==> src/rtl/display_arbiter.sv <==
// Round-robin arbiter sharing one 7-seg driver; accept->o_drv_valid in 1 cycle, data held until i_drv_ready.
// Requesters are stalled (o_req_ready=0) from accept until the driver finishes its shift-out plus the hold time.
module display_arbiter #(
  parameter int DATA_WIDTH  = 16,
  parameter int NUM_REQ     = 3,
  parameter int HOLD_CYCLES = 0
) (
  input  logic                          clk,
  input  logic                          rst_n,
  input  logic [NUM_REQ*DATA_WIDTH-1:0] i_req_data,
  input  logic [NUM_REQ-1:0]            i_req_2s_comp,
  input  logic [NUM_REQ-1:0]            i_req_valid,
  output logic [NUM_REQ-1:0]            o_req_ready,
  output logic [DATA_WIDTH-1:0]         o_drv_data,
  output logic                          o_drv_2s_comp,
  output logic                          o_drv_valid,
  input  logic                          i_drv_ready,
  input  logic                          i_drv_done,
  output logic [$clog2(NUM_REQ)-1:0]    o_grant_idx,
  output logic                          o_busy
);

  localparam int IDX_W = $clog2(NUM_REQ);
  localparam int CNT_W = (HOLD_CYCLES > 1) ? $clog2(HOLD_CYCLES) : 1;
  localparam logic [CNT_W-1:0] HOLD_INIT = (HOLD_CYCLES > 0) ? CNT_W'(HOLD_CYCLES - 1) : '0;

  typedef enum logic [2:0] {IDLE, SEND, WAIT_START, WAIT_DONE, HOLD} state_t;

  state_t                 state, state_nxt;
  logic [IDX_W-1:0]       ptr;
  logic [IDX_W-1:0]       win_idx;
  logic                   win_found;
  logic [DATA_WIDTH-1:0]  win_data;
  logic                   win_2s;
  logic [CNT_W-1:0]       cnt, cnt_nxt;
  logic                   accept;

  // Two passes: indices at/after the pointer first, then the wrapped-around ones.
  always_comb begin
    win_found = 1'b0;
    win_idx   = '0;
    for (int j = 0; j < NUM_REQ; j++) begin
      if (!win_found && (j >= int'(ptr)) && i_req_valid[j]) begin
        win_found = 1'b1;
        win_idx   = IDX_W'(j);
      end
    end
    for (int j = 0; j < NUM_REQ; j++) begin
      if (!win_found && i_req_valid[j]) begin
        win_found = 1'b1;
        win_idx   = IDX_W'(j);
      end
    end
  end

  always_comb begin
    win_data = '0;
    win_2s   = 1'b0;
    for (int j = 0; j < NUM_REQ; j++) begin
      if (IDX_W'(j) == win_idx) begin
        win_data = i_req_data[j*DATA_WIDTH +: DATA_WIDTH];
        win_2s   = i_req_2s_comp[j];
      end
    end
  end

  assign accept = (state == IDLE) && win_found;

  // Gated by rst_n so ready drops the instant reset asserts, even with valids pending.
  always_comb begin
    o_req_ready = '0;
    if (accept && rst_n) o_req_ready = NUM_REQ'(1) << win_idx;
  end

  assign o_busy = (state != IDLE);

  always_ff @(posedge clk or negedge rst_n) begin
    if (!rst_n) begin
      state <= IDLE;
      cnt   <= '0;
    end else begin
      state <= state_nxt;
      cnt   <= cnt_nxt;
    end
  end

  always_comb begin
    state_nxt = state;
    cnt_nxt   = cnt;
    case (state)
      IDLE:       if (accept) state_nxt = SEND;
      SEND:       if (o_drv_valid && i_drv_ready) state_nxt = WAIT_START;
      WAIT_START: if (!i_drv_done) state_nxt = WAIT_DONE;
      WAIT_DONE: begin
        if (i_drv_done) begin
          if (HOLD_CYCLES == 0) begin
            state_nxt = IDLE;
          end else begin
            state_nxt = HOLD;
            cnt_nxt   = HOLD_INIT;
          end
        end
      end
      HOLD: begin
        if (cnt == '0) state_nxt = IDLE;
        else           cnt_nxt   = cnt - 1'b1;
      end
      default:    state_nxt = IDLE;
    endcase
  end

  always_ff @(posedge clk or negedge rst_n) begin
    if (!rst_n) begin
      o_drv_data    <= '0;
      o_drv_2s_comp <= 1'b0;
      o_drv_valid   <= 1'b0;
      o_grant_idx   <= '0;
      ptr           <= '0;
    end else if (accept) begin
      o_drv_data    <= win_data;
      o_drv_2s_comp <= win_2s;
      o_drv_valid   <= 1'b1;
      o_grant_idx   <= win_idx;
      ptr           <= (win_idx == IDX_W'(NUM_REQ - 1)) ? '0 : win_idx + 1'b1;
    end else if (o_drv_valid && i_drv_ready) begin
      o_drv_valid   <= 1'b0;
    end
  end

endmodule
==> config.mk <==
export PLATFORM = asap7
export DESIGN_NAME = display_arbiter
export DESIGN_NICKNAME = d
export VERILOG_FILES = /design/src/rtl/display_arbiter.sv
export SDC_FILE = /design/constraint.sdc
export NUM_CORES = 1
export LEC_CHECK = 0
export BUFFER_PORTS_ARGS = -buffer_cell BUFx2_ASAP7_75t_R
export CAP_MARGIN = 10
export CORE_ASPECT_RATIO = 0.8
export CORE_MARGIN = 2
export CORE_UTILIZATION = 40
export CORNER = TC
export CTS_CLUSTER_DIAMETER = 15
export DETAILED_ROUTE_END_ITERATION = 12
export PLACE_DENSITY = 0.72
export SKIP_LAST_GASP = 1
export SLEW_MARGIN = 20
export SYNTH_ARGS = -nofsm -noshare
export SYNTH_HDL_FRONTEND = slang
export SYNTH_SLANG_ARGS = --single-unit
==> constraint.sdc <==
# times in ps, capacitances in fF
create_clock -name clk -period 290 [get_ports clk]
set_clock_uncertainty 10 [all_clocks]
set_input_delay 43.5 -clock clk [delete_from_list [all_inputs] [get_ports clk]]
set_output_delay 43.5 -clock clk [all_outputs]
set_load 1 [all_outputs]
* After elaboration in Yosys (flattened, before gate mapping) *
Index checks and enable logic that the tools add are counted.

operators by class
  add/sub/neg operators = 2
  $mul = 0
  divide/modulo/power cells = 0
  order comparisons = 3
  equality and inequality tests = 12
  shifts and indexed selects = 1
  multiplexer cells = 28
  bitwise logic cells = 0
  reductions and logical operators = 21

operator list
  operator               number
  $mux W16               3
  $mux W3                6
  $pmux W3 S5            1
  $mux W1                13
  $logic_and A1 B1 Y1    11
  $mux W2                5
  $ne A2 B2 Y1 const B   5
  $eq A3 B2 Y1 const B   2
  $logic_not A1 Y1       5
  $reduce_and A5 Y1      1
  $ge A1 B2 Y1 const A   2
  $eq A3 B1 Y1 const B   1
  $eq A3 B3 Y1 const B   1
  $logic_not A3 Y1       1
  $reduce_bool A3 Y1     1
  $shl A1 B2 Y3 const A  1
  $add A2 B1 Y2 const B  1
  $eq A1 B2 Y1 const A   1
  $eq A2 B2 Y1 const A   1
  $eq A2 B2 Y1 const B   1
  $ge A2 B2 Y1 const A   1
  $logic_not A2 Y1       1
  $reduce_bool A2 Y1     1
  $sub A1 B1 Y1 const B  1

word-level totals
  bits in registers = 26
  bits in latches = 0
  RAM bits = 0
  memory bits (read-only) = 0
  input port bits = 58
  memories kept = 0

* Depth between registers and ports, before layout *
Gate-level depths: netlist (run 1).

  depth after elaboration = 24
  mapped depth = 6
  gate-level depth less buffers = 5

* Least setup slack after synthesis (run 1) *
OpenSTA, ideal clock, no wires.

  kind = reg-to-output
  start point = register ptr[1]
  end point = output port o_req_ready[2]
  arrival time = 211.4 ps
  data required time = 236.5 ps
  path slack = 25.1 ps
  stages on the path, launching flop included = 6
  buffers on the path = 1
  cells stage by stage = DFFASRHQNx1 > INVx5 > OR3x1 > AOI21x1 > BUFx6f > AND3x1

between the ends
  cells in the longest elaborated chain, start to end = 23
  elaborated cells on any way between the ends = 31
  those cells by class = 3 x order compare; 1 x shift; 12 x mux; 15 x reduce/logical

RTL lines
  element                            line  text
  from (decl)                        30    logic [IDX_W-1:0] ptr;
  from (signal assigned)             124   ptr <= (win_idx == IDX_W'(NUM_REQ - 1)) ? '0 : win_idx + 1'b1;
  $ge A1 B2 Y1                       43    if (!win_found && (j >= int'(ptr)) && i_req_valid[j]) begin
  $logic_and A1 B1 Y1                43
  $mux W1                            43
  $logic_not A1 Y1                   43
  $logic_and A1 B1 Y1 (2 in series)  43
  $mux W1                            43
  $logic_not A1 Y1                   43
  $logic_and A1 B1 Y1 (2 in series)  43
  [... 5 more ...]                   n/a
  $logic_and A1 B1 Y1                49    if (!win_found && i_req_valid[j]) begin
  $mux W1                            49
  $logic_not A1 Y1                   49
  $logic_and A1 B1 Y1                49
  $mux W1                            49
  $logic_and A1 B1 Y1                67    assign accept = (state == IDLE) && win_found;
  $logic_and A1 B1 Y1                72    if (accept && rst_n) o_req_ready = NUM_REQ'(1) << win_idx;
  $mux W3 (*)                        72
  to (decl)                          13    output logic [NUM_REQ-1:0] o_req_ready,

Mark *: on every way between the ends. The rest lies on a longest branch, timed or not.

* Worst setup path in the final report (run 1) *
Same ends and word-level chain as after synthesis.

==> tab_implementation.tex, run 1 <==
\begin{tabular}{lr}
\hline
Metric & Value \\
\hline
\multicolumn{2}{l}{\textbf{Timing}} \\
\quad Number of failing setup endpoints in the final timing report & 2 \\
\quad Worst setup margin & -10.2 ps \\
\quad Setup repair after global routing missed its margin & yes \\
\quad Fin Setup TNS & -19.9 ps \\
\quad Hold Fails Final Rpt & 0 \\
\quad Ratio of final minimum period to clock period & 1.04 \\
\quad FMAX & 3330 MHz \\
\quad Worst Tran Pin Value & between 60 and 70 ps \\
\quad Final number of max-transition violations & 0 \\
\quad Min cycle time layout & 300 ps \\
\quad Max-slew headroom & 0.784 \\
\multicolumn{2}{l}{\textbf{Final layout}} \\
\quad Post-synthesis to final-layout area growth & 44.4\% \\
\quad Multi-input gate area & between 10 and 15 µm² \\
\quad Number of inserted filler cells in the final layout & 316 \\
\quad Sequential Area & 8.72 µm² \\
\quad Net count of the finished layout & between 300 and 400 \\
\quad Final core utilization & 0.614 \\
\quad Share of final-layout standard cells stronger than drive strength 1 & 0.550 \\
\quad Post-route cell area & 30.7 µm² \\
\quad Number of antenna cells inserted & 0 \\
\multicolumn{2}{l}{\textbf{Place}} \\
\quad Cell area after placement & 29.3 µm² \\
\quad Total half-perimeter wirelength after legalization and detailed placement & a little over 500 µm \\
\quad Final weighted congestion in routability-driven placement & 0.528 \\
\quad Input/output buffers & 81 \\
\multicolumn{2}{l}{\textbf{Synth}} \\
\quad Register bit total from synthesis & 23 \\
\quad Async S/R FF share, synth & 1.00 \\
\quad Most common cell in the synthesized netlist & INVx1\_ASAP7\_75t\_R \\
\quad Most frequently used flop master after synthesis & DFFASRHQNx1\_ASAP7\_75t\_R \\
\quad Number of distinct library cells after synthesis & 25 \\
\quad Mean cell area of the mapped netlist & 0.138 µm² \\
\quad Most area-consuming cells after synthesis & DFFASRHQNx1\_ASAP7\_75t\_R (41\%), AO221x1\_ASAP7\_75t\_R (6.9\%), AO22x2\_ASAP7\_75t\_R (6.2\%) \\
\quad Netlist area before placement & 21.3 µm² \\
\quad Library cell occupying the most area in the post-synthesis netlist & DFFASRHQNx1\_ASAP7\_75t\_R \\
\quad Number of instances in the synthesized netlist & 154 \\
\quad Total of warnings raised by yosys & 1 \\
\quad Top cells by instance count after synthesis & INVx1\_ASAP7\_75t\_R (27), DFFASRHQNx1\_ASAP7\_75t\_R (23), AO21x1\_ASAP7\_75t\_R (13) \\
\quad Post-synth top area share & 0.410 \\
\quad Fraction of the yosys area taken by sequential cells & 0.410 \\
\multicolumn{2}{l}{\textbf{CTS}} \\
\quad Worst-skew pair later-pin latency & between 50 and 60 ps \\
\quad CTS tree & built \\
\quad Clock tree buffer depth & 2 \\
\quad CTS clock-pin slew for the worst setup and hold paths & between 40 and 50 ps \\
\quad Clock root buffer & BUFx2\_ASAP7\_75t\_R \\
\quad Level count of the clock H-tree & 1 \\
\quad Inserted Clock Buffers & 3 \\
\quad Clk sink count & 23 \\
\multicolumn{2}{l}{\textbf{Critical path}} \\
\quad Flop2flop setup slack & 15 ps \\
\quad Required time of the critical path & approximately 240 ps \\
\quad Capture point of the worst reg-to-reg path & o\_drv\_data[2]\$\_DFFE\_PN0P\_ \\
\quad Worst endpoint data arrival time & 247 ps \\
\quad Kind of start point of the critical path & flop \\
\quad CP Class & flop to output port \\
\quad Worst r2r src & ptr[1]\$\_DFFE\_PN0P\_ \\
\quad Critical Path Sink Type & output port \\
\quad Worst-case reg-to-reg path depth & 6 \\
\quad Worst Path Max Fanout & 5 \\
\multicolumn{2}{l}{\textbf{Floorplan}} \\
\quad Ports & 82 \\
\quad Horizontal extent of the die & 12.2 µm \\
\quad Initial standard-cell utilization of the core & 0.425 \\
\quad Core region area & 50.0 µm² \\
\quad Total die area & 128 µm² \\
\quad Vertical die dimension & between 10 and 15 µm \\
\quad Number of cell rows & 23 \\
\multicolumn{2}{l}{\textbf{Drt}} \\
\quad Drt wl/cell & around 2 µm \\
\quad Drt via density & 6.32 \\
\quad M3 Routed Length & 257 µm \\
\quad Violation count after the first detailed-route iteration & 123 \\
\quad Highest layer used for signal routing & M5 \\
\quad Routed M2 length & about 240 µm \\
\quad Remaining number of nets flagged by the antenna check after routing & 0 \\
\quad Routed WL & 639 µm \\
\quad Total DRC errors in the routed layout & 0 \\
\quad Amount of wire on M4 after detailed routing & 100 µm \\
\quad Total number of vias & roughly 2.0k \\
\quad Drt first pass iters & 3 \\
\multicolumn{2}{l}{\textbf{Power}} \\
\quad Power density cells & 18,700 nW/µm² \\
\quad LEAKAGE & around 21 nW \\
\quad Worst voltage drop across the vdd grid & 6.23 mV \\
\multicolumn{2}{l}{\textbf{Outcome}} \\
\quad Result of the run & finished with violations \\
\quad Violations in the final reports & setup timing \\
\multicolumn{2}{l}{\textbf{Global route}} \\
\quad Pin count of the biggest net entering global routing & 23 \\
\quad Via count of the first global-routing pass & 1,791 \\
\quad Total global routing track utilization & 0.0593 \\
\quad First-pass GRT wire length & 959 µm \\
\quad Global route overflow & 0 \\
\multicolumn{2}{l}{\textbf{Min path}} \\
\quad Path type of the worst min-delay path & input port to asynchronous set/reset pin \\
\multicolumn{2}{l}{\textbf{Flow run}} \\
\quad Max-capacitance violation count & 0 \\
\hline
\end{tabular}
[timing repair]
action,in CTS,in global routing
pin swaps,4,2
endpoints found under the setup margin,3,3
hold buffers,4,0
hold endpoints to repair,11,0
setup buffers,7,1
resized for setup,2,0
[cell families after synthesis]
| kind of cell | count (synthesis) | share of synthesized area |
|---|---|---|
| AO/OA/AOI/OAI | 65 | 0.369 |
| AND/OR/NAND/NOR | 25 | 0.110 |
| other | 1 | 0.00206 |
| buffers and inverters | 40 | 0.109 |
| flip-flops | 23 | 0.410 |
[worst max-delay path: stages (launching register included)]
cell and delay [ps]:
DFFASRHQNx1_ASAP7_75t_R 70, BUFx6f_ASAP7_75t_R 24, INVx5_ASAP7_75t_R 8, OR3x1_ASAP7_75t_R 31
AOI21x1_ASAP7_75t_R 16, AND3x1_ASAP7_75t_R 26, BUFx3_ASAP7_75t_R 18
[layout make-up]
type,instances,area share
clock buffer,3,0.00713
clock inverter,1,0.00285
inverter,28,0.0418
multi-input combinational,90,0.332
sequential,23,0.284
tap,46,0.0437
tie,23,0.0328
timing repair buffer,103,0.256
[worst max path at each step]
| stage | slack [ps] | startpoint | depth (start not counted) | endpoint |
|---|---|---|---|---|
| 3_5_place_dp | 23 | ptr[1]$_DFFE_PN0P_ | 5 | o_drv_data[0]$_DFFE_PN0P_ |
| 3_3_place_gp | 27 | ptr[1]$_DFFE_PN0P_ | 5 | o_drv_data[13]$_DFFE_PN0P_ |
| 6_report | -10 | ptr[1]$_DFFE_PN0P_ | 6 | o_req_ready[2] |
| 5_1_grt | -19 | ptr[1]$_DFFE_PN0P_ | 6 | o_req_ready[2] |
| 4_1_cts | -10 | ptr[1]$_DFFE_PN0P_ | 6 | o_req_ready[2] |
| 2_1_floorplan | 25 | ptr[1]$_DFFE_PN0P_ | 5 | o_req_ready[2] |
[per-layer routing]
| layer | track usage | vias up |
|---|---|---|
| M1 | - | 764 |
| M2 | 0.134 | 1023 |
| M3 | 0.100 | 175 |
| M4 | 0.0362 | 43 |
| M5 | 0.0222 | 0 |
| M6 | 0 | 0 |
| M7 | 0 | - |
[stage by stage]
stage	hold slack (ps)	worst slack [ps]	power, mW	instances
2_1_floorplan	12.3	25.1	0.427	176
3_3_place_gp	40.8	27.3	0.515	301
3_5_place_dp	39.9	23.4	0.518	301
4_1_cts	14.1	-9.92	0.576	316
5_1_grt	12.2	-18.8	0.598	317
6_report	13.4	-10.2	0.575	317
[layout by cell type (no fill, tap or decap), types with 2 or more instances in the layout]
cell type / Yosys / final
AOI21x1_ASAP7_75t_R: 2 / 2
BUFx3_ASAP7_75t_R: 1 / 19
AND3x1_ASAP7_75t_R: 4 / 4
AO22x2_ASAP7_75t_R: 9 / 9
DFFASRHQNx1_ASAP7_75t_R: 23 / 23
AND2x2_ASAP7_75t_R: 10 / 10
AO221x1_ASAP7_75t_R: 10 / 10
OA21x2_ASAP7_75t_R: 11 / 11
OA22x2_ASAP7_75t_R: 8 / 8
NAND2x1_ASAP7_75t_R: 3 / 3
TIEHIx1_ASAP7_75t_R: 1 / 23
INVx1_ASAP7_75t_R: 27 / 27
OR3x1_ASAP7_75t_R: 4 / 4
BUFx2_ASAP7_75t_R: 9 / 86
AO32x1_ASAP7_75t_R: 9 / 9
AO21x1_ASAP7_75t_R: 13 / 13
[state kept, by name (all words and copies together), names as in the netlist]
name	cells
o_drv_data	16
o_drv_2s_comp	1
state	2
o_drv_valid	1
ptr	2
o_grant_idx	1
[power breakdown]
part	leakage (nW)	total, mW	switching (mW)	internal [mW]
Clock	0.307	0.0446	0.0321	0.0125
Sequential	4.06	0.176	0.0152	0.160
Combinational	17.0	0.355	0.161	0.194
Note: power is estimated with default switching activity, not from simulation.
==> run 2, diff against run 1 <==
--- a/config.mk
+++ b/config.mk
@@ -5,7 +5,7 @@
 export SDC_FILE = /design/constraint.sdc
 export NUM_CORES = 1
 export LEC_CHECK = 0
-export BUFFER_PORTS_ARGS = -buffer_cell BUFx2_ASAP7_75t_R
+export BUFFER_PORTS_ARGS = -buffer_cell BUFx4_ASAP7_75t_R
 export CAP_MARGIN = 10
 export CORE_ASPECT_RATIO = 0.8
 export CORE_MARGIN = 2
==> run 2 against run 1 <==
Compared with the run above: the flow still finishes with violations (setup timing); fmax decreased by 2.4%; via count decreased by 1.1%; setup slack got worse by 7.5 ps; core utilization increased by 4.0 points; critical path depth decreased by 1; global-route usage increased by 0.12 points; combinational power increased by 7.3%; non-clock buffer count decreased by 4; die area unchanged; clock power decreased by 2%; sequential power increased by 2%; critical path type unchanged; critical endpoint unchanged; largest power group unchanged.
==> tab_implementation.tex, run 2 (synthesis results as in run 1) <==
\begin{tabular}{lr}
\hline
Metric & Value \\
\hline
\multicolumn{2}{l}{\textbf{Outcome}} \\
\quad Result of the run & finished with violations \\
\quad Violations in the final reports & setup timing \\
\multicolumn{2}{l}{\textbf{Final layout}} \\
\quad Regs by FF count & o\_drv\_data: 16 flops, ptr: 2 flops, state: 2 flops \\
\quad Share of final-layout standard cells stronger than drive strength 1 & 0.543 (-0.00674) \\
\quad Post-synthesis to final-layout area growth & 53.7\% \\
\quad Number of antenna cells inserted & 0 (unchanged) \\
\quad Net count of the finished layout & 326 (-1.2\%) \\
\quad Most frequent cells in the layout & BUFx4\_ASAP7\_75t\_R (79), INVx1\_ASAP7\_75t\_R (27), DFFASRHQNx1\_ASAP7\_75t\_R (23), TIEHIx1\_ASAP7\_75t\_R (23), BUFx3\_ASAP7\_75t\_R (16) \\
\quad Most flop-heavy register & o\_drv\_data \\
\quad Post-route cell area & 32.7 µm² (+6.5\%) \\
\quad Final core utilization & 0.654 (+0.0397) \\
\quad Flip-flop count of the largest register after layout & 16 (unchanged) \\
\quad Most frequent standard cell in the layout excluding fill and tap cells & BUFx4\_ASAP7\_75t\_R \\
\multicolumn{2}{l}{\textbf{Drt}} \\
\quad M3 Routed Length & 252 µm (-1.9\%) \\
\quad Violation count after the first detailed-route iteration & 83 (-33\%) \\
\quad Drt first pass iters & 4 (+1) \\
\quad Drt via density & 6.33 (+0.12\%) \\
\quad Routed M2 length & 250 µm (+4.6\%) \\
\quad Highest layer used for signal routing & M5 \\
\quad Total number of vias & 1,982 (-1.1\%) \\
\quad Amount of wire on M4 after detailed routing & 89 µm (-11\%) \\
\quad Remaining number of nets flagged by the antenna check after routing & 0 (unchanged) \\
\quad Routed WL & 632 µm (-1.1\%) \\
\quad Total DRC errors in the routed layout & 0 (unchanged) \\
\quad Drt wl/cell & 2.02 µm (+0.17\%) \\
\multicolumn{2}{l}{\textbf{CTS}} \\
\quad CTS tree & built \\
\quad Clk sink count & 23 (unchanged) \\
\quad Worst-skew pair later-pin latency & 51 ps (about the same) \\
\quad Inserted Clock Buffers & 3 (unchanged) \\
\quad CTS clock-pin slew for the worst setup and hold paths & 44 ps (about the same) \\
\quad Level count of the clock H-tree & 1 (unchanged) \\
\quad Clock tree buffer depth & 2 (unchanged) \\
\quad Clock root buffer & BUFx2\_ASAP7\_75t\_R \\
\multicolumn{2}{l}{\textbf{Place}} \\
\quad Total half-perimeter wirelength after legalization and detailed placement & 507 µm (-2.5\%) \\
\quad Cell area after placement & 31.7 µm² (+8.1\%) \\
\quad Final weighted congestion in routability-driven placement & 0.547 (+3.5\%) \\
\quad Input/output buffers & 81 (unchanged) \\
\multicolumn{2}{l}{\textbf{Power}} \\
\quad Tot Pwr & 604 µW (+5.0\%) \\
\quad Power density cells & 18,500 nW/µm² (-1.3\%) \\
\quad LEAKAGE & 25.2 nW (+18\%) \\
\quad Worst voltage drop across the vdd grid & 6.12 mV (-1.8\%) \\
\multicolumn{2}{l}{\textbf{Timing}} \\
\quad Min cycle time layout & 308 ps (+7.46 ps) \\
\quad FMAX & 3250 MHz (-2.4\%) \\
\quad Hold Fails Final Rpt & 0 (unchanged) \\
\quad Ratio of final minimum period to clock period & 1.06 (+0.0257) \\
\quad Setup repair after global routing missed its margin & yes \\
\quad Max-slew headroom & 0.786 (+0.00224) \\
\quad Number of failing setup endpoints in the final timing report & 3 (+1) \\
\quad Final number of max-transition violations & 0 (unchanged) \\
\quad Worst setup margin & -17.7 ps (-7.46 ps) \\
\quad Worst Tran Pin Value & 68.4 ps (-0.717 ps) \\
\multicolumn{2}{l}{\textbf{Floorplan}} \\
\quad Initial standard-cell utilization of the core & 0.425 (unchanged) \\
\quad Total die area & 128 µm² (unchanged) \\
\quad Horizontal extent of the die & 12.2 µm (unchanged) \\
\quad Number of cell rows & 23 (unchanged) \\
\quad Ports & 82 (unchanged) \\
\quad Vertical die dimension & 10.5 µm (unchanged) \\
\quad Core region area & 50.0 µm² (unchanged) \\
\multicolumn{2}{l}{\textbf{Critical path}} \\
\quad Bufs and invs on worst path & 2 (-1) \\
\quad CP Class & flop to output port \\
\quad Worst Path Max Fanout & 4 (-1) \\
\quad Critical Path Sink Type & output port \\
\quad List of cells traversed by the critical path & INVx5 > OR3x1 > AOI21x1 > AND3x1 > BUFx4f \\
\quad Worst endpoint data arrival time & 254 ps (+7 ps) \\
\quad Required time of the critical path & 237 ps (about the same) \\
\quad Crit path max-delay family & flip-flops \\
\quad Kind of start point of the critical path & flop \\
\quad Slowest CP cell & DFFASRHQNx1\_ASAP7\_75t\_R \\
\quad Largest stage delay on the critical path & 88 ps (+18 ps) \\
\multicolumn{2}{l}{\textbf{Global route}} \\
\quad Total global routing track utilization & 0.0605 (+0.00121) \\
\quad Global route overflow & 0 (unchanged) \\
\quad Pin count of the biggest net entering global routing & 21 (-8.7\%) \\
\quad First-pass GRT wire length & 998 µm (+4.1\%) \\
\quad Via count of the first global-routing pass & 1,906 (+6.4\%) \\
\multicolumn{2}{l}{\textbf{Min path}} \\
\quad Path type of the worst min-delay path & input port to flop \\
\multicolumn{2}{l}{\textbf{Flow run}} \\
\quad Max-capacitance violation count & 0 (unchanged) \\
\hline
\end{tabular}
-- run 2: cell type report --
type	instances	area (µm²)
Inverter	28	1.28
Tie cell	23	1.01
Multi-Input combinational cell	90	10.2
Sequential cell	23	8.72
Clock buffer	3	0.219
Fill cell	272	17.3
Tap cell	46	1.34
Clock inverter	1	0.0875
Timing Repair Buffer	99	9.84
-- run 2: worst reg2reg max path: stages, from the launching register on --
cell,delay [ps]
DFFASRHQNx1_ASAP7_75t_R,88
INVx5_ASAP7_75t_R,15
OR3x1_ASAP7_75t_R,37
AOI21x1_ASAP7_75t_R,17
BUFx3_ASAP7_75t_R,20
BUFx3_ASAP7_75t_R,31
AO221x1_ASAP7_75t_R,30
AO22x2_ASAP7_75t_R,22
-- run 2: final timing paths --
check                                          startpoint                         end  slack [ps]  cells past startpoint
max in group asynchronous                           rst_n  o_drv_data[14]$_DFFE_PN0P_         227                      3
worst min register to register  o_drv_2s_comp$_DFFE_PN0P_   o_drv_2s_comp$_DFFE_PN0P_          58                      2
worst max register to register         ptr[1]$_DFFE_PN0P_   o_drv_data[1]$_DFFE_PN0P_           6                      7
worst max-delay path                   ptr[1]$_DFFE_PN0P_              o_req_ready[2]         -18                      5
worst min-delay path                           i_drv_done        state[0]$_DFFE_PN0P_           4                      3
min in group asynchronous                           rst_n  o_drv_data[15]$_DFFE_PN0P_           8                      3
-- run 2: per-layer routing --
metal,global-route usage,vias up
M3,0.104,170
M4,0.0365,39
M2,0.136,1017
M5,0.0212,0
M6,0,0
M7,0,-
M1,-,756
-- run 2: power by group --
group | switching, mW | total (mW) | internal, mW | leakage [nW]
combinational | 0.157 | 0.381 | 0.224 | 20.8
clock | 0.0312 | 0.0436 | 0.0125 | 0.307
sequential | 0.0191 | 0.180 | 0.161 | 4.06
total | 0.207 | 0.604 | 0.397 | 25.2
-- run 2: timing repair --
action,in CTS,in global routing
hold buffers,2,0
endpoints found under the hold margin,3,0
pin swaps,5,4
setup endpoints to repair,3,3
setup buffers,4,2
resized for setup,2,0
-- run 2: metrics by stage --
step           hold WS (ps)  setup TNS (ps)  setup slack, ps  instances
2_1_floorplan          12.3               0             25.1        176
3_3_place_gp           34.8               0             29.9        301
3_5_place_dp           34.4               0             27.2        301
4_1_cts                4.00           -46.2            -16.8        311
5_1_grt                2.08           -78.1            -28.3        313
6_report               4.33           -43.2            -17.7        313
==> run 3, diff against run 2 <==
==> constraint.sdc (replaced) <==
# times in ps, capacitances in fF
create_clock -name clk -period 320 [get_ports clk]
set_clock_uncertainty 10 [all_clocks]
set_input_delay 32 -clock clk [delete_from_list [all_inputs] [get_ports clk]]
set_output_delay 32 -clock clk [all_outputs]
set_load 1 [all_outputs]
==> run 3 against run 2 <==
Compared with the run above: the flow now finishes without violations; critical path depth stayed put; final cell count is 1.6% lower; non-clock buffer count is 5 lower; largest cell class unchanged.
==> tab_implementation.tex, run 3 (synthesis results as in run 1) <==
\begin{tabular}{lr}
\hline
Metric & Value \\
\hline
\multicolumn{2}{l}{\textbf{Outcome}} \\
\quad Result of the run & finished, final reports clean \\
\multicolumn{2}{l}{\textbf{Final layout}} \\
\quad Most frequent cells in the layout & BUFx4\_ASAP7\_75t\_R (81), INVx1\_ASAP7\_75t\_R (27), DFFASRHQNx1\_ASAP7\_75t\_R (23), TIEHIx1\_ASAP7\_75t\_R (23), AO21x1\_ASAP7\_75t\_R (13) \\
\quad Share of final-layout standard cells stronger than drive strength 1 & 0.542 (-0.00109) \\
\quad Regs by FF count & o\_drv\_data: 16 flops, ptr: 2 flops, state: 2 flops \\
\quad Most frequent standard cell in the layout excluding fill and tap cells & BUFx4\_ASAP7\_75t\_R \\
\quad Most flop-heavy register & o\_drv\_data \\
\quad Net count of the finished layout & 321 (-1.5\%) \\
\quad Post-synthesis to final-layout area growth & 51.4\% \\
\quad Number of antenna cells inserted & 0 (unchanged) \\
\quad Final core utilization & 0.644 (-0.00963) \\
\quad Number of inserted filler cells in the final layout & 318 (+17\%) \\
\quad Flip-flop count of the largest register after layout & 16 (unchanged) \\
\multicolumn{2}{l}{\textbf{Global route}} \\
\quad Global route overflow & 0 (unchanged) \\
\quad Total global routing track utilization & 0.0594 (-0.00108) \\
\quad Pin count of the biggest net entering global routing & 24 (+14\%) \\
\quad First-pass GRT wire length & 971 µm (-2.7\%) \\
\quad Via count of the first global-routing pass & 1,834 (-3.8\%) \\
\multicolumn{2}{l}{\textbf{CTS}} \\
\quad Clk sink count & 23 (unchanged) \\
\quad CTS clock-pin slew for the worst setup and hold paths & 39 ps (-5 ps) \\
\quad Clock tree buffer depth & 2 (unchanged) \\
\quad Inserted Clock Buffers & 3 (unchanged) \\
\quad Clock root buffer & BUFx2\_ASAP7\_75t\_R \\
\quad CTS tree & built \\
\quad Worst-skew pair later-pin latency & 49 ps (-2 ps) \\
\quad Level count of the clock H-tree & 1 (unchanged) \\
\multicolumn{2}{l}{\textbf{Drt}} \\
\quad Violation count after the first detailed-route iteration & 56 (-33\%) \\
\quad Drt wl/cell & 2.08 µm (+3.2\%) \\
\quad Routed M2 length & 256 µm (+2.4\%) \\
\quad Total number of vias & 1,991 (+0.45\%) \\
\quad Routed WL & 642 µm (+1.6\%) \\
\quad M3 Routed Length & 251 µm (-0.40\%) \\
\quad Total DRC errors in the routed layout & 0 (unchanged) \\
\quad Drt first pass iters & 2 (-2) \\
\quad Drt via density & 6.46 (+2.1\%) \\
\quad Remaining number of nets flagged by the antenna check after routing & 0 (unchanged) \\
\quad Amount of wire on M4 after detailed routing & 87 µm (-2.2\%) \\
\multicolumn{2}{l}{\textbf{Timing}} \\
\quad Min cycle time layout & 311 ps \\
\quad FMAX & 3210 MHz \\
\quad Worst Tran Pin Value & 123 ps (+54.6 ps) \\
\quad Fin Setup TNS & 0 ps (+43.2 ps) \\
\quad Setup repair after global routing missed its margin & yes \\
\quad Final number of max-transition violations & 0 (unchanged) \\
\quad Number of failing setup endpoints in the final timing report & 0 (-3) \\
\quad Hold Fails Final Rpt & 0 (unchanged) \\
\quad Ratio of final minimum period to clock period & 0.973 \\
\quad Max-slew headroom & 0.616 (-0.171) \\
\multicolumn{2}{l}{\textbf{Min path}} \\
\quad Worst min-delay path endpoint & state[0]\$\_DFFE\_PN0P\_ \\
\quad Launch instance of the worst min-delay path & i\_drv\_done \\
\quad Number of instances on the worst hold path & 4 (+1) \\
\quad Path type of the worst min-delay path & input port to flop \\
\multicolumn{2}{l}{\textbf{Place}} \\
\quad Total half-perimeter wirelength after legalization and detailed placement & 502 µm (-0.83\%) \\
\quad Final weighted congestion in routability-driven placement & 0.534 (-2.3\%) \\
\quad Input/output buffers & 81 (unchanged) \\
\multicolumn{2}{l}{\textbf{Floorplan}} \\
\quad Number of cell rows & 23 (unchanged) \\
\quad Ports & 82 (unchanged) \\
\quad Initial standard-cell utilization of the core & 0.425 (unchanged) \\
\quad Vertical die dimension & 10.5 µm (unchanged) \\
\quad Horizontal extent of the die & 12.2 µm (unchanged) \\
\quad Total die area & 128 µm² (unchanged) \\
\quad Core region area & 50.0 µm² (unchanged) \\
\multicolumn{2}{l}{\textbf{Critical path}} \\
\quad Worst r2r src & ptr[1]\$\_DFFE\_PN0P\_ \\
\quad Critical Path Sink Type & output port \\
\quad Worst-case reg-to-reg path depth & 7 (unchanged) \\
\quad Flop2flop setup slack & 29 ps (+23 ps) \\
\quad Worst Path Max Fanout & 7 (+3) \\
\quad CP Class & flop to output port \\
\quad Capture point of the worst reg-to-reg path & o\_drv\_data[1]\$\_DFFE\_PN0P\_ \\
\quad Worst endpoint data arrival time & 269 ps (+15 ps) \\
\quad Kind of start point of the critical path & flop \\
\quad Required time of the critical path & 278 ps (+42 ps) \\
\multicolumn{2}{l}{\textbf{Power}} \\
\quad Worst voltage drop across the vdd grid & 5.83 mV (-4.8\%) \\
\quad LEAKAGE & 24.5 nW (-2.8\%) \\
\quad Power density cells & 16,600 nW/µm² (-10\%) \\
\multicolumn{2}{l}{\textbf{Flow run}} \\
\quad Max-capacitance violation count & 0 (unchanged) \\
\hline
\end{tabular}
run 3: cell types whose count changed in the layout (fill, tap and decap cells not counted), sizes merged:
cell / previous run / this run
BUF: 102 / 98
INV: 29 / 28
run 3: cell type report:
type / count / area, µm² / share of cell area
inverter: 28 / 1.28 / 0.0399
timing repair buffer: 94 / 9.35 / 0.290
clock buffer: 4 / 0.292 / 0.00906
tie: 23 / 1.01 / 0.0313
multi-input combinational: 90 / 10.2 / 0.317
sequential: 23 / 8.72 / 0.271
tap: 46 / 1.34 / 0.0417
run 3: how the worst max path moves through the flow:
stage                             startpoint                    endpoint  slack, ps  cells after the start
final                     ptr[1]$_DFFE_PN0P_              o_req_ready[2]          9                      5
after global routing      ptr[1]$_DFFE_PN0P_              o_req_ready[2]         -1                      5
after CTS                 ptr[1]$_DFFE_PN0P_              o_req_ready[0]          5                      4
after detailed placement  ptr[0]$_DFFE_PN0P_              o_req_ready[0]         40                      5
after global placement    ptr[0]$_DFFE_PN0P_              o_req_ready[0]         45                      5
after floorplan           ptr[0]$_DFFE_PN0P_  o_drv_data[10]$_DFFE_PN0P_         66                      6
run 3: repair_timing:
item                       4_1_cts  5_1_grt
setup endpoints to repair        2        2
resized for setup                2        0
hold buffers                     4        0
setup buffers                    2        4
cloned                           0        0
hold endpoints to repair        25        0
pin swaps                        1        2
run 3: power by group:
group | leakage, nW | internal (mW) | switching (mW)
combinational | 20.2 | 0.192 | 0.134
clock | 0.273 | 0.0128 | 0.0269
sequential | 4.06 | 0.146 | 0.0222
total | 24.5 | 0.350 | 0.183
run 3: per-stage QoR:
stage	cells	hold slack [ps]	total power, mW	cell area, µm²	setup slack (ps)
after floorplan	176	0.837	0.387	22.2	65.6
after global placement	294	35.7	0.486	31.1	44.7
after detailed placement	294	35.4	0.488	31.1	40.1
after CTS	304	10.6	0.530	31.8	5.31
after global routing	308	7.72	0.556	32.2	-1.06
final	308	11.1	0.533	32.2	8.65
run 3: per-layer routing:
metal	global-route usage	part of all wire
M2	0.132	0.40
M3	0.0978	0.39
M4	0.0415	0.14
M5	0.0235	0.072
M6	0	0
M7	0	0
run 3: worst max-delay path, stage by stage, from the launching register on:
cell	delay, ps
DFFASRHQNx1_ASAP7_75t_R	87
INVx5_ASAP7_75t_R	16
OR3x1_ASAP7_75t_R	35
AOI21x1_ASAP7_75t_R	28
AND3x1_ASAP7_75t_R	29
BUFx4_ASAP7_75t_R	24
